--- src/rtl/edulent_fetch_sequencer.sv ---
// Instruction fetch sequencer: walks program memory using the decode-ROM flag vectors and
// issues opcode/operand/data to execute. Optional retired counter: EDULENT_FETCH_COUNT_EN.
module edulent_fetch_sequencer #(
  parameter int AW = 8
) (
  input  logic          clk,
  input  logic          rst_n,
  input  logic [255:0]  read_operand_rom,
  input  logic [255:0]  mov_with_address_rom,
  output logic          mem_rd,
  output logic [AW-1:0] mem_addr,
  input  logic [7:0]    mem_rdata,
  input  logic          mem_ready,
  input  logic          pc_load,
  input  logic [AW-1:0] pc_load_value,
  output logic [AW-1:0] pc,
  output logic          instr_valid,
  input  logic          instr_ready,
  output logic [7:0]    instr_opcode,
  output logic [7:0]    instr_operand,
  output logic [7:0]    instr_mem_data,
  output logic          instr_has_operand,
  output logic          instr_is_mov_addr,
  output logic [15:0]   instr_count
);

  typedef enum logic [1:0] {
    OPC   = 2'd0,
    ARG   = 2'd1,
    DATA  = 2'd2,
    ISSUE = 2'd3
  } state_t;

  state_t        state_r;
  state_t        state_s;
  state_t        seq_state_s;
  logic [AW-1:0] pc_r;
  logic [AW-1:0] pc_s;
  logic [AW-1:0] seq_pc_s;
  logic [AW-1:0] addr_r;
  logic [AW-1:0] addr_s;
  logic          rd_r;
  logic          rd_s;
  logic          valid_r;
  logic          valid_s;
  logic [7:0]    opcode_r;
  logic [7:0]    opcode_s;
  logic [7:0]    operand_r;
  logic [7:0]    operand_s;
  logic [7:0]    data_r;
  logic [7:0]    data_s;
  logic          has_op_r;
  logic          has_op_s;
  logic          mov_r;
  logic          mov_s;
  logic          fire_s;

  // A read completes only while a request is outstanding; a redirect discards it
  assign fire_s = rd_r & mem_ready & ~pc_load;

  // Sequencing rules per state, before the redirect override
  always_comb begin
    seq_state_s = state_r;
    seq_pc_s    = pc_r;
    opcode_s    = opcode_r;
    operand_s   = operand_r;
    data_s      = data_r;
    has_op_s    = has_op_r;
    mov_s       = mov_r;
    case (state_r)
      OPC: begin
        if (fire_s) begin
          opcode_s    = mem_rdata;
          operand_s   = 8'h00;
          data_s      = 8'h00;
          has_op_s    = read_operand_rom[mem_rdata];
          mov_s       = mov_with_address_rom[mem_rdata];
          seq_pc_s    = pc_r + AW'(1'b1);
          seq_state_s = read_operand_rom[mem_rdata] ? ARG : ISSUE;
        end else begin
          seq_state_s = OPC;
        end
      end
      ARG: begin
        if (fire_s) begin
          operand_s   = mem_rdata;
          seq_pc_s    = pc_r + AW'(1'b1);
          seq_state_s = mov_with_address_rom[opcode_r] ? DATA : ISSUE;
        end else begin
          seq_state_s = ARG;
        end
      end
      DATA: begin
        if (fire_s) begin
          data_s      = mem_rdata;
          seq_state_s = ISSUE;
        end else begin
          seq_state_s = DATA;
        end
      end
      ISSUE: begin
        if (instr_ready) begin
          seq_state_s = OPC;
        end else begin
          seq_state_s = ISSUE;
        end
      end
      default: begin
        seq_state_s = OPC;
      end
    endcase
  end

  assign state_s = pc_load ? OPC : seq_state_s;
  assign pc_s    = pc_load ? pc_load_value : seq_pc_s;

  // Bus request and valid are computed from the next state so they leave the flops directly
  always_comb begin
    rd_s    = 1'b0;
    valid_s = 1'b0;
    addr_s  = pc_s;
    case (state_s)
      OPC, ARG: begin
        rd_s   = 1'b1;
        addr_s = pc_s;
      end
      DATA: begin
        rd_s   = 1'b1;
        addr_s = AW'(operand_s);
      end
      ISSUE: begin
        valid_s = 1'b1;
        addr_s  = pc_s;
      end
      default: begin
        rd_s   = 1'b0;
        addr_s = pc_s;
      end
    endcase
  end

  // State, PC, bus request and instruction registers
  always_ff @(posedge clk or negedge rst_n) begin
    if (!rst_n) begin
      state_r   <= OPC;
      pc_r      <= '0;
      addr_r    <= '0;
      rd_r      <= 1'b0;
      valid_r   <= 1'b0;
      opcode_r  <= 8'h00;
      operand_r <= 8'h00;
      data_r    <= 8'h00;
      has_op_r  <= 1'b0;
      mov_r     <= 1'b0;
    end else begin
      state_r   <= state_s;
      pc_r      <= pc_s;
      addr_r    <= addr_s;
      rd_r      <= rd_s;
      valid_r   <= valid_s;
      opcode_r  <= opcode_s;
      operand_r <= operand_s;
      data_r    <= data_s;
      has_op_r  <= has_op_s;
      mov_r     <= mov_s;
    end
  end

`ifdef EDULENT_FETCH_COUNT_EN
  logic [15:0] count_r;
  logic        retire_s;

  // A redirect in the accepting cycle still retires the instruction
  assign retire_s = (state_r == ISSUE) & instr_ready;

  // Wrapping retired-instruction counter
  always_ff @(posedge clk or negedge rst_n) begin
    if (!rst_n) begin
      count_r <= 16'h0000;
    end else if (retire_s) begin
      count_r <= count_r + 16'h0001;
    end else begin
      count_r <= count_r;
    end
  end

  assign instr_count = count_r;
`else
  assign instr_count = 16'h0000;
`endif

  assign mem_rd            = rd_r;
  assign mem_addr          = addr_r;
  assign pc                = pc_r;
  assign instr_valid       = valid_r;
  assign instr_opcode      = opcode_r;
  assign instr_operand     = operand_r;
  assign instr_mem_data    = data_r;
  assign instr_has_operand = has_op_r;
  assign instr_is_mov_addr = mov_r;

endmodule

--- config.mk ---
export PLATFORM = ihp-sg13g2
export DESIGN_NAME = edulent_fetch_sequencer
export DESIGN_NICKNAME = d
export VERILOG_FILES = /design/src/rtl/edulent_fetch_sequencer.sv
export SDC_FILE = /design/constraint.sdc
export NUM_CORES = 1
export LEC_CHECK = 0
export BUFFER_PORTS_ARGS = -buffer_cell sg13g2_buf_2
export CAP_MARGIN = 20
export CORE_MARGIN = 20
export CORE_UTILIZATION = 45
export CTS_BUF_LIST = sg13g2_buf_4 sg13g2_buf_8
export CTS_CLUSTER_DIAMETER = 150
export DETAILED_ROUTE_END_ITERATION = 8
export PLACE_DENSITY = 0.85
export SLEW_MARGIN = 20
export SYNTH_ARGS = -nofsm -noshare
export SYNTH_HDL_FRONTEND = slang
export SYNTH_SLANG_ARGS = --single-unit
--- constraint.sdc ---
create_clock -name clk -period 2 [get_ports clk]
set_input_delay 0 -clock clk [delete_from_list [all_inputs] [get_ports clk]]
set_output_delay 0 -clock clk [all_outputs]
set_load 0.02 [all_outputs]
Yosys cells after proc, flatten, opt, wreduce, memory -nomap -nowiden
Cells that the tools add are included.

Register bits after elaboration: 46. Input port bits: 533. Output and inout bits: 60.

$add $sub $neg: 1. $lt $le $gt $ge: 2. Equality and inequality tests: 8. Mux-type cells: 26. Bitwise operators: 3. Reduce and logical (&&, ||, !) cells: 8.

Operators by type and width (number): 2-to-1 mux 8 bit (7); case mux 8 bit (2 select lines) (3); binary-select mux 1 bit (select 8 bit) (3); < comparator 8 x 9 -> 1 bit, second input constant (2); 2-to-1 mux 2 bit (5); adder 8 x 1 -> 8 bit, second input constant (1); equality test 2 bit, second input constant (4); case mux 2 bit (4 select lines) (1); 2-to-1 mux 1 bit (7); OR reduction 3 bit (2); equality test 2 x 1 -> 1 bit, second input constant (2); zero test 2 bit (2); != test 2 bit, second input constant (2); AND reduction 3 bit (1); bitwise AND 1 bit (2); AND reduction 2 bit (1); nonzero test 2 bit (1); OR reduction 2 bit (1); inverter 1 bit (1).

Depth between registers and ports, before layout
Gate-level depths: netlist of the first run.

Word-level depth: 9. Depth in mapped cells: 13. Depth with buffers taken out: 9.

Worst setup path before layout of the first run
OpenSTA, ideal clock, no wires.

Path type: flip-flop to flip-flop. From: reg opcode_r[2] (netlist: instr_opcode[2]). To: reg addr_r[0] (netlist: mem_addr[0]). Setup time: 0.119 ns. Arrival time: 1.588 ns. Data required time: 1.881 ns. Setup slack: 0.293 ns. Cell stages (with the launch flop): 12. Clock period less this slack: 1.707 ns. Cell sequence: dfrbpq_1 > buf_16 > buf_8 > buf_8 > mux4_1 > mux4_1 > a221oi_1 > o21ai_1 > o21ai_1 > nor3_2 > buf_8 > mux2_1.

Cells in the longest elaborated chain, start to end: 9. Elaborated cells between the ends (all ways): 12.

RTL lines: from (decl) (RTL line 46) `logic [7:0] opcode_r;`; from (signal assigned) (RTL line 161) `opcode_r <= opcode_s;`; binary-select mux 1 bit (select 8 bit) (*) (RTL line 88) `seq_state_s = mov_with_address_rom[opcode_r] ? DATA : ISSUE;`; 2-to-1 mux 1 bit (implied by the code) (*) (RTL line 88); 2-to-1 mux 1 bit (*) (RTL line 88); 2-to-1 mux 2 bit (*) (RTL line 85) `if (fire_s) begin`; case mux 2 bit (4 select lines) (*) (RTL line 70) `case (state_r)`; 2-to-1 mux 2 bit (*) (RTL line 114) `assign state_s = pc_load ? OPC : seq_state_s;`; equality test 2 bit, or another cell as far along (RTL line 122) `case (state_s)`; OR reduction 3 bit (no line); case mux 8 bit (2 select lines) (*) (RTL line 122); via addr_s[0] (RTL line 41) `logic [AW-1:0] addr_s;`; to (signal assigned) (RTL line 158) `addr_r <= addr_s;`; to (decl) (RTL line 40) `logic [AW-1:0] addr_r;`.

The timed path passes the listed nets; every way through them passes the cells marked *. The select of a mux whose other input is x is not followed. A chain may end at the register's enable or synchronous reset.

Worst setup path after layout of the first run
From: reg opcode_r[2] (netlist: instr_opcode[2]). To: reg addr_r[7] (netlist: mem_addr[7]).

Same word-level chain as after synthesis.

==> results of run 1 <==
[path summary, 6_finish.rpt]
path,slack (ps),cells after the start,to,startpoint
setup / recovery,60,12,mem_addr[7],instr_opcode[2]
hold / removal,20,3,pc[0],pc_load_value[0]
setup reg to reg,60,12,mem_addr[7],instr_opcode[2]
hold reg to reg,300,2,instr_mem_data[3],instr_mem_data[3]
max in group asynchronous,1330,4,instr_opcode[5],rst_n
min in group asynchronous,80,1,pc[5],rst_n
[worst max-delay path, delay by kind of cell, from the launching register on]
| family | cells | cell delay, ps |
|---|---|---|
| AND/OR/NAND/NOR | 2 | 240 |
| flip-flops | 1 | 230 |
| buffers and inverters | 3 | 410 |
| multiplexers | 2 | 400 |
| AO/OA/AOI/OAI | 5 | 550 |
[power breakdown]
part,internal [uW],switching [uW]
Combinational,2680,1990
Clock,333,228
Sequential,1580,135
Total,4590,2360
[through the flow]
stage               hold slack, ps  util, %  instances
finish                        22.9     62.7       1379
global route                  16.0     62.7       1379
CTS                           17.5     62.6       1379
detailed placement             203     61.9       1368
global placement               202     61.9       1368
floorplan                     97.0        -        745
[kinds of logic after synthesis]
kind of cell              synth area share [%]
AOI/OAI and AO/OA                         6.39
xor gates and xnor gates                 0.752
buffers and inverters                     10.5
DFF                                       14.6
muxes                                     57.9
other                                   0.0470
and+or+nand+nor                           9.91
[layout make-up]
cell class / count / area share, %
multi-input combinational: 550 / 55.0
clock buffer: 9 / 1.01
clock inverter: 2 / 0.0518
tie: 16 / 0.552
inverter: 32 / 0.889
sequential: 46 / 10.7
timing repair buffer: 724 / 31.7
[layout by cell type (no fill, tap or decap), types with 23 or more instances in the layout]
master    netlist  final
buf_1          35     91
buf_2          19    609
buf_8          25     24
dfrbpq_1       46     44
inv_1          27     29
mux2_1         66     66
mux4_1        203    203
nand2_1        48     48
nand2b_1       23     23
nand3_1        31     31
o21ai_1        61     61
[synth_stat cells]
cell      number  area, um^2
a21o_1         1        12.7
a21oi_1       22         200
a21oi_2        1        14.5
a221oi_1       9         131
a22oi_1        7        75.9
and2_1        12         109
and4_1         3        43.5
buf_1         35         254
buf_16         3         136
buf_2         19         172
buf_4         19         276
buf_8         25         590
dfrbpq_1      46        2250
inv_1         27         147
inv_2          4        29.0
inv_4          1        10.9
mux2_1        66        1200
mux4_1       203        7730
nand2_1       48         348
nand2b_1      23         209
nand3_1       31         281
nand3b_1       2        25.4
nand4_1        8        87.1
nor2_1        18         131
nor2b_1        3        27.2
nor2b_2        1        12.7
nor3_1         9        81.6
nor3_2         1        16.3
nor4_1         7        76.2
nor4_2         1        21.8
o21ai_1       61         553
or2_1          2        18.1
or3_1          1        12.7
or4_1          2        29.0
tielo          1        7.26
xnor2_1        5        72.6
xor2_1         3        43.5
[metal layers]
layer | track usage, % | vias to the layer above | wire length, um
Metal4 | 1.50 | 17 | 4660
Metal1 | - | 4496 | -
Metal3 | 25.1 | 627 | 28100
Metal2 | 38.6 | 4793 | 31100
Metal5 | 0 | - | 117
[flip-flops by register name (all words and copies together), names as in the netlist]
| register | count |
|---|---|
| instr_opcode | 8 |
| instr_mem_data | 8 |
| instr_operand | 8 |
| state_r | 2 |
| instr_valid | 1 |
| pc | 8 |
| instr_is_mov_addr | 1 |
| mem_addr | 8 |
| mem_rd | 1 |
| instr_has_operand | 1 |
[repair_timing]
item,CTS,global route
pin swaps,0,1
resized for setup,2,7
endpoints found under the setup margin,8,9
cloned,0,0
==> reports/results.txt, run 1 <==
For this design the ratio of total power to cell area is 330 nW/um^2. In this run the core area contains 48 standard-cell rows. The final count of hold timing violations was 0.

The run gives 170 ps as the source-to-sink clock delay at the later pin of the worst-skew pair. After legalization and detailed placement, the total HPWL measured 57500 um. The run gives 1 as the yosys synthesis warning count. Global routing consumed, over all layers together, 15.9% of the routing resources. The placeable core area is 33500 um^2.

The logs give 3.83 ps for the maximum clock skew at final layout and 21000 um^2 for the final instance area. The tools report the final total power as 6940 uW. The CTS sink count is 46. After synthesis the netlist holds a flip-flop and latch count of 46. The critical path is of the flop to flop type.

The worst hold-check path type is input port to flop. TritonCTS built the clock tree. The area of combinational cells with multiple inputs was 11600 um^2; the first-pass iteration count of the detailed router was 5. The clock period could shrink to 1940 ps. The run gives 0 as the number of max-fanout violations in the final report. Initial antenna violation count: 0.

In this run the remaining antenna-violating nets after routing total 0. The final-report max-slew violation count is 0. The tools report the maximum number of buffers from clock root to sink as 2.

For this run, the register share of the synthesized area comes to 14.6%. Clock tree synthesis selected as its root buffer the cell buf_8. The logs give 515 MHz for the fmax and 0 for the total setup buffers inserted after CTS. The flow ran to the end, and the final reports show no timing, DRC or antenna violations.

The logs give 730 for the synthesized netlist cell count and 84.0% for the relative max-transition margin. The number of setup violations in the final report is 0, and the delay contributed by the slowest stage of the critical path is 260 ps. Number of antenna repair diodes: 0. Data arrives at the worst endpoint at 1990 ps. The final wirelength was 63900 um; the number of vias per cell after detailed routing was 7.20.

The number of max-cap violations was 0; the number of global-route vias before repair was 10000. Entering global routing, the biggest net connects 9 pins. Summing over every cut layer, the via total after detailed routing is 9933.

At the pin with the least slew margin, the transition time is 402 ps. The die is 225 um wide. After detailed routing, the average wire length per cell comes to 46.4 um.

Setup repair after global routing left no endpoint under its margin. Buffers placed on the I/O ports in this run total 576. The number of remaining DRC errors is 0, and the weighted congestion at the end of routability-driven global placement is 0.764. The largest driver fanout on the critical path was 8. At the end of the flow, the number of nets in the layout was 1912. The number of clock buffers inserted by TritonCTS is 9, and the starting density of the core is 46.0%. The nature of the critical path endpoint was a flop. For the global-route wire length before repair, the log shows 87900 um.

For this design the static power due to leakage is 0.970 uW. Initial DRC count: 855. After detailed placement, the total cell area comes to 20800 um^2. The synthesized area was 15400 um^2.

The floorplan step defined a die boundary enclosing 50700 um^2. The most numerous cell type found on the critical path is o21ai_1. For the number of filler instances in the final layout, the log shows 1605. Adding up every negative setup slack in the final design gives 0 ps. The proportion of layout cells with a drive suffix above 1 is 47.4%.

Startpoint type of the worst setup path: a flop. The clock tree synthesis step divided the H-tree into 3 levels. At the worst endpoint, the required time is 2050 ps. The slowest stage of the critical path is the mux4_1 cell. Across all setup checks in the final design, the least slack found is 59.2 ps. The final critical path takes up 97.0% of the cycle. The flow inserted 0 tap cells. The number of ports placed on the die boundary was 593.

The largest vdd supply drop is 5.91 mV, and the clock edge transition at the registers on the reported setup and hold paths is 30 ps. In this run the vertical extent of the chip is 225 um. From synthesis to final layout, the design area changed by 36.1%. Prior to clock tree synthesis, the placed netlist has a worst setup slack of -25.8 ps. In this run, post-CTS hold repair placed 0 buffers. The overall overflow remaining after global route was 0.

The logs give 2260 um^2 for the register cell area after layout and 37 for the distinct cell type count of the synthesized netlist. Walking the worst path, the cells encountered are buf_2 > buf_4 > mux4_1 > or4_1 > o21ai_1 > a221oi_1 > a221oi_1 > o21ai_1 > o21ai_1 > nor3_2 > buf_8 > mux2_1. The synthesized area per cell was 21.2 um^2.
No activity file was read; power rests on OpenSTA's default activity.
==> inputs of run 2 (changes only) <==
Settings changed: PLACE_DENSITY 0.85 to default, PLACE_DENSITY_LB_ADDON from default to 0.15.
==> run 2 against run 1 <==
  * Die area unchanged
  * Maximum frequency increased by 2.7%
  * Clock power about the same
  * Clock skew about the same
  * Worst setup slack improved by 52 ps
  * Non-clock buffer count unchanged
  * Hold slack improved by 7.6 ps
  * Critical path type unchanged
  * Critical endpoint is now mem_addr[1]
  * Largest cell class unchanged
==> reports/results.txt, run 2 (synthesis gave the netlist of run 1 again) <==
The number of filler instances in the final layout is 1713 (+6.7%), and the number of max-fanout violations in the final report is 0 (unchanged). The signed area change from the synthesized netlist to the final layout was 37.2%. The tree is rooted in a buf_8. The worst reg-to-reg setup slack was 110 ps (+50 ps). The period utilization was 94.5% (-2.6 points); the largest vdd supply drop was 12.1 mV (+100%).

The placeable core area came out at 33500 um^2 (unchanged). The logs give 62100 um (-2.8%) for the final wirelength and 55900 um (-2.8%) for the placed wire-length estimate after detailed placement. The cell internal power dissipation came out at 4630 uW (+1.0%).

Number of vias per cell after detailed routing: 6.77 (-6.0%). The H-tree depth reported by CTS came out at 3 (unchanged). The time the final worst path needs with I/O delays and setup works out to 1890 ps (-51.5 ps). The library cells used most frequently in the layout, excluding fill and tap cells, are 600 x buf_2, 203 x mux4_1, 88 x buf_1.

The maximum clock skew at final layout is 3.71 ps (-0.117 ps), and the post-route worst setup slack is 111 ps (+51.5 ps). For the source-to-sink clock delay at the later pin of the worst-skew pair, the log shows 170 ps (about the same). The run gives 0 (unchanged) as the hold-fix buffer count after cts.

For the overall via count from detail_route, the log shows 9335 (-6.0%). The largest net degree at the start of global routing was 9 (unchanged). The pre-CTS worst setup slack is -163 ps (-137 ps), and the routed length per placed instance is 45.1 um (-2.8%). The flow ran to the end, and the final reports show no timing, DRC or antenna violations. The worst-case hold slack came out at 30.5 ps (+7.62 ps).

Initial antenna violation count: 0 (unchanged). The run gives 0 (unchanged) as the remaining antenna violation count. The tools report the register share of total power as 24.3% (-0.3 points).

The number of remaining DRC errors was 0 (unchanged). Die outline height: 225 um (unchanged). For the global-route wire length before repair, the log shows 86000 um (-2.1%).

The tools report the total number of tap cells as 0 (unchanged). The number of max-cap violations is 0 (unchanged), and the standard-cell row count is 48 (unchanged). For the number of antenna repair diodes, the log shows 0 (unchanged).

Start of the worst register-to-register path: instr_opcode[1]. The most common library cell in the layout ignoring fill and taps was buf_2. The nature of the critical path endpoint was a flop.

The number of clock buffers inserted by TritonCTS is 9 (unchanged), and the net switching power is 2320 uW (-1.7%). The length of routed Metal3 wiring was 30100 um (+7.1%); the aggregate global-route resource usage was 15.4% (-0.47 points). The overall overflow remaining after global route came out at 0 (unchanged). The largest driver fanout on the critical path was 8 (unchanged); the final total power was 6950 uW (about the same). The switching share of total power came out at 33.3% (-0.61 points). The tools report the relative max-transition margin as 86.2% (+2.2 points). The endpoint identified for the worst register-to-register timing path is mem_addr[1].

TritonCTS built the clock tree. The starting density of the core was 46.0% (unchanged). Worst path arrival time: 1940 ps (-50 ps). Setup repair after global routing left no endpoint under its margin. The highest routing layer actually used is Metal5. The logs give 2050 ps (about the same) for the data required time at the worst endpoint and 67.6% (+0.4 points) for the fraction of power consumed by combinational cells. The run gives 529 MHz (+2.7%) as the fmax. The tools report the total length of routed Metal4 wires as 2150 um (-54%). The critical setup path kind is flop to flop. The number of setup violations in the final report was 0 (unchanged). The proportion of layout cells with a drive suffix above 1 is 47.4% (+0.073 points), and the weighted congestion at the end of routability-driven global placement is 0.786 (+2.9%). The CTS sink count is 46 (unchanged). The number of buffers added on ports was 576 (unchanged). The run gives 593 (unchanged) as the number of ports placed on the die boundary.

The min-delay analysis places its worst path in the category input port to flop. The total routed wire length on the Metal2 layer is 29900 um (-3.8%). The clock edge transition at the registers on the reported setup and hold paths was 30 ps (about the same). The number of stages on the worst hold path is 3 (unchanged). The slowest stage of the critical path is the mux4_1 cell. Traced cell by cell, the critical path runs through buf_8 > buf_2 > mux4_1 > mux4_1 > mux2_1 > nand3_1 > nand2_1 > o21ai_1 > nor3_2 > buf_8 > mux2_1. The initial DRC count was 560 (-35%); the final standard cell utilization of the core was 63.2% (+0.51 points).

The tools report the setup total negative slack as 0 ps (unchanged). The logs give 0 (unchanged) for the final-report max-slew violation count and 10200 (+1.3%) for the number of global-route vias before repair. The final count of hold timing violations is 0 (unchanged), and the cell area power density is 328 nW/um^2 (-0.72%).

The maximum number of buffers from clock root to sink is 2 (unchanged), and the leakage power is 0.935 uW (-3.6%). For the part of the power in the clock network, the log shows 8.1% (about the same). The worst setup path is launched from a flop.

Overall die area: 50700 um^2 (unchanged). The delay contributed by the slowest stage of the critical path was 290 ps (+30 ps). The worst reg-to-reg path cell count is 11 (-1). The overall die width came out at 225 um (unchanged). The net count of the finished layout was 1912 (unchanged). The transition time at the pin with the least slew margin was 346 ps (-56.2 ps). The path with the worst hold slack has its endpoint at pc[7].

The first-pass iteration count of the detailed router is 5 (unchanged). The startpoint identified for the worst hold timing path is pc_load_value[7].
==> run 2: cell count changes in the layout (fill, tap and decap cells not counted) <==
cell / delta
dfrbpq_2: -2
dfrbpq_1: +2
buf_8: +8
buf_16: +1
buf_1: -3
buf_4: +3
buf_2: -9
==> run 2: power groups by stage <==
| stage | clock [uW] | combinational [uW] | sequential, uW |
|---|---|---|---|
| global placement | 0 | 4560 | 1700 |
| global route | 599 | 4910 | 1710 |
| floorplan | 0 | 3300 | 1790 |
| CTS | 570 | 4630 | 1690 |
| detailed placement | 0 | 4610 | 1700 |
| finish | 562 | 4700 | 1690 |
==> run 2: cell type report <==
class / instances / area [um^2] / area share [%]
clock buffers: 9 / 212 / 1.00
clock inverters: 2 / 10.9 / 0.0514
inverters: 32 / 187 / 0.882
multi-input cells: 550 / 11600 / 54.6
flip-flops and latches: 46 / 2250 / 10.6
tie cells: 16 / 116 / 0.548
repair buffers: 724 / 6840 / 32.3
==> run 2: stage by stage <==
stage,instance area (um^2),std cells
floorplan,15500,745
global placement,20900,1367
detailed placement,20900,1367
CTS,21200,1379
global route,21200,1379
finish,21200,1379
==> run 2: worst max path at each step <==
stage	start	endpoint	slack [ps]	cells after the start
5_1_grt	mem_rd	mem_addr[7]	20	10
4_1_cts	instr_opcode[2]	mem_addr[1]	2	11
2_1_floorplan	instr_opcode[2]	mem_addr[0]	290	11
6_report	instr_opcode[1]	mem_addr[1]	110	11
3_5_place_dp	instr_opcode[2]	mem_addr[1]	-160	10
3_3_place_gp	instr_opcode[2]	mem_addr[5]	-60	10
==> run 2: what timing repair did <==
item,CTS,global route
setup endpoints to repair,8,8
resized for setup,0,6
pin swaps,1,1
setup buffers,1,0
==> run 2: critical path, delay by kind of cell, from the launching register on <==
family | cells | cell delay, ps
AOI/OAI and AO/OA | 1 | 180
buffers and inverters | 3 | 410
DFF | 1 | 200
muxes | 4 | 770
and+or+nand+nor | 3 | 210
==> run 2: metal layers <==
metal | vias to the layer above | global-route usage [%]
Metal5 | - | 0
Metal4 | 4 | 0.671
Metal3 | 255 | 26.9
Metal2 | 4581 | 35.0
Metal1 | 4495 | -
==> inputs of run 3 (changes only) <==
Settings changed: REMOVE_ABC_BUFFERS from default to 1.
==> run 3 against run 2 <==
  * Routed wire length shrank 1.9%
  * Highest routed layer is now Metal4
  * Critical path depth is 2 higher
  * Largest power group unchanged
  * Die area unchanged
  * Design area barely moved
  * Maximum frequency increased by 0.36%
  * Hold slack lost 14 ps
  * Clock power grew 2%
  * Sequential share of layout area about the same
  * Register-to-register slack hardly changed
  * Clock skew up 3.4 ps
  * Cell count grew 0.29%
==> reports/results.txt, run 3 (synthesis gave the netlist of run 1 again) <==
The tools report the remaining antenna violation count as 0 (unchanged). The transition time at the pin with the least slew margin is 422 ps (+76.0 ps), and the area of combinational cells with multiple inputs is 11600 um^2 (about the same). The tools report the weighted congestion at the end of routability-driven global placement as 0.728 (-7.3%). The overall die area was 50700 um^2 (unchanged); the number of vias per cell after detailed routing was 6.65 (-1.8%). The cell area power density is 330 nW/um^2 (+0.59%), and the maximum clock skew at final layout is 7.10 ps (+3.38 ps).

Setup repair after global routing left no endpoint under its margin. The tools report the number of non-filler instances in the completed layout as 1383 (+0.29%). The final wirelength is 61000 um (-1.9%). The data required time at the worst endpoint was 2050 ps (about the same); the fraction of power consumed by combinational cells was 67.6% (about the same).

The largest vdd supply drop is 5.98 mV (-50%). The run gives 2260 um^2 (+0.24%) as the register cell area after layout. Global-route wire length before repair: 84700 um (-1.6%).

The area of placed instances is 20900 um^2 (about the same), and the total number of tap cells is 0 (unchanged). The placeable core area is 33500 um^2 (unchanged), and the source-to-sink clock delay at the later pin of the worst-skew pair is 170 ps (about the same). The final standard cell utilization of the core was 63.2% (about the same); the number of max-fanout violations in the final report was 0 (unchanged). The largest driver fanout on the critical path is 8 (unchanged).

The routed length per placed instance was 44.1 um (-2.2%); the relative max-transition margin was 83.2% (-3.0 points). The CTS sink count was 46 (unchanged). The worst setup path is captured at a flop. The standard-cell row count was 48 (unchanged); the number of buffers added on ports was 576 (unchanged). For the placed wire-length estimate after detailed placement, the log shows 54700 um (-2.1%). Number of setup violations in the final report: 0 (unchanged). The run finished with clean final reports.

The total placed cells including tap cells was 1369 (+0.15%); the number of max-cap violations was 0 (unchanged). The run gives 0 (unchanged) as the number of antenna repair diodes. The tools report the final-report max-slew violation count as 0 (unchanged). Walking the worst path, the cells encountered are buf_8 > buf_4 > mux4_1 > mux2_1 > a221oi_1 > a221oi_1 > a221oi_1 > o21ai_1 > o21ai_1 > buf_2 > nor3_2 > buf_8 > mux2_1. The run gives 2310 uW (-0.33%) as the net switching power.

For the leakage power, the log shows 0.939 uW (+0.38%). The tools report the cell internal power dissipation as 4690 uW (+1.1%). The proportion of layout cells with a drive suffix above 1 works out to 48.3% (+0.88 points). The logs give 21200 um^2 (about the same) for the final instance area and 593 (unchanged) for the number of ports placed on the die boundary. Delay contributed by the slowest stage of the critical path: 230 ps (-60 ps). The worst path arrival time is 1930 ps (about the same).

The cell at the root of the clock tree is buf_8. TritonCTS built the clock tree. The top cell types in the final layout, fill and taps aside, are 611 x buf_2, 203 x mux4_1, 82 x buf_1. For the overall overflow remaining after global route, the log shows 0 (unchanged). The setup total negative slack was 0 ps (unchanged); the H-tree depth reported by CTS was 3 (unchanged).

The logs give 531 MHz (+0.36%) for the fmax and 1916 (+0.21%) for the net count of the finished layout. Number of global-route vias before repair: 9945 (-2.1%). The register share of total power is 24.2% (about the same), and the overall die width is 225 um (unchanged).

The period utilization works out to 94.1% (-0.34 points). The logs give 15.2% (-0.23 points) for the aggregate global-route resource usage and 9 (unchanged) for the number of clock buffers inserted by TritonCTS. The initial DRC count is 478 (-15%), and the signed area change from the synthesized netlist to the final layout is 37.3% (about the same). The overall via count from detail_route came out at 9192 (-1.5%).

The run gives 46.0% (unchanged) as the starting density of the core. The most prevalent standard cell on the critical path was a221oi_1. The worst hold-check path type was input port to flop.

The largest net degree at the start of global routing came out at 9 (unchanged). The maximum number of buffers from clock root to sink came out at 2 (unchanged). The part of the power in the clock network was 8.2% (about the same); the number of remaining DRC errors was 0 (unchanged). The die outline height is 225 um (unchanged).

The worst setup path is launched from a flop. The clock edge transition at the registers on the reported setup and hold paths is 30 ps (about the same). The tools report the first-pass iteration count of the detailed router as 4 (-1).

The worst setup path is of the flop to flop kind. The slowest stage of the critical path belongs to the cell dfrbpq_2. The library cell used most frequently in the layout, excluding fill and tap cells, is buf_2. The switching share of total power is 33.0% (-0.33 points). The tools report the number of filler instances in the final layout as 1683 (-1.8%). The initial antenna violation count was 0 (unchanged); the final count of hold timing violations was 0 (unchanged). Time the final worst path needs with I/O delays and setup: 1880 ps (-6.79 ps).
## run 3: changes by cell type in the layout (fill, tap and decap cells not counted), sizes merged
cell / change
buf: +4
## run 3: final timing paths
check / from / to / slack (ps) / depth (start not counted)
min reg2reg: instr_has_operand / instr_has_operand / 290 / 2
max in group asynchronous: rst_n / instr_mem_data[4] / 1280 / 4
min: pc_load_value[0] / pc[0] / 20 / 3
min in group asynchronous: rst_n / pc[2] / 70 / 1
max: instr_opcode[2] / mem_addr[0] / 120 / 13
max reg2reg: instr_opcode[2] / mem_addr[0] / 120 / 13
## run 3: power groups by stage
stage | Clock, uW | Sequential, uW | Combinational [uW]
after floorplan | 0 | 2180 | 2770
after detailed placement | 0 | 1700 | 4640
after global routing | 617 | 1710 | 5000
final | 572 | 1690 | 4730
after global placement | 0 | 1690 | 4600
after CTS | 581 | 1690 | 4660
## run 3: critical path: cells and delay by family, from the launching register on
kind | cells | cell delay (ps)
and+or+nand+nor | 1 | 50
buffers and inverters | 4 | 430
muxes | 3 | 490
DFF | 1 | 230
AOI/OAI and AO/OA | 5 | 550
## run 3: area by class of cell
class                           instances  area share (%)
Clock buffer                            9            1.00
Timing Repair Buffer                  728            32.3
Multi-Input combinational cell        550            54.6
Sequential cell                        46            10.7
Inverter                               32           0.881
Clock inverter                          2          0.0513
Tie cell                               16           0.548
## run 3: layer usage
metal	vias up	GRT usage [%]	wire [um]
Metal3	237	26.3	29500
Metal1	4501	-	-
Metal4	0	0.336	2000
Metal2	4454	35.1	29500
Metal5	-	0	0
## run 3: timing repair
item                                    in CTS  in global routing
setup buffers                                0                  3
endpoints found under the setup margin       2                 11
resized for setup                            1                 10
hold buffers                                 0                  0
pin swaps                                    0                  5
## run 3: through the flow
| stage | hold WS [ps] | setup WS [ps] | power (uW) |
|---|---|---|---|
| floorplan | 52.8 | -1250 | 4950 |
| global placement | 196 | 97.7 | 6290 |
| detailed placement | 193 | 15.8 | 6340 |
| CTS | 9.44 | 10.7 | 6930 |
| global route | 15.8 | 9.36 | 7320 |
| finish | 16.2 | 118 | 6990 |
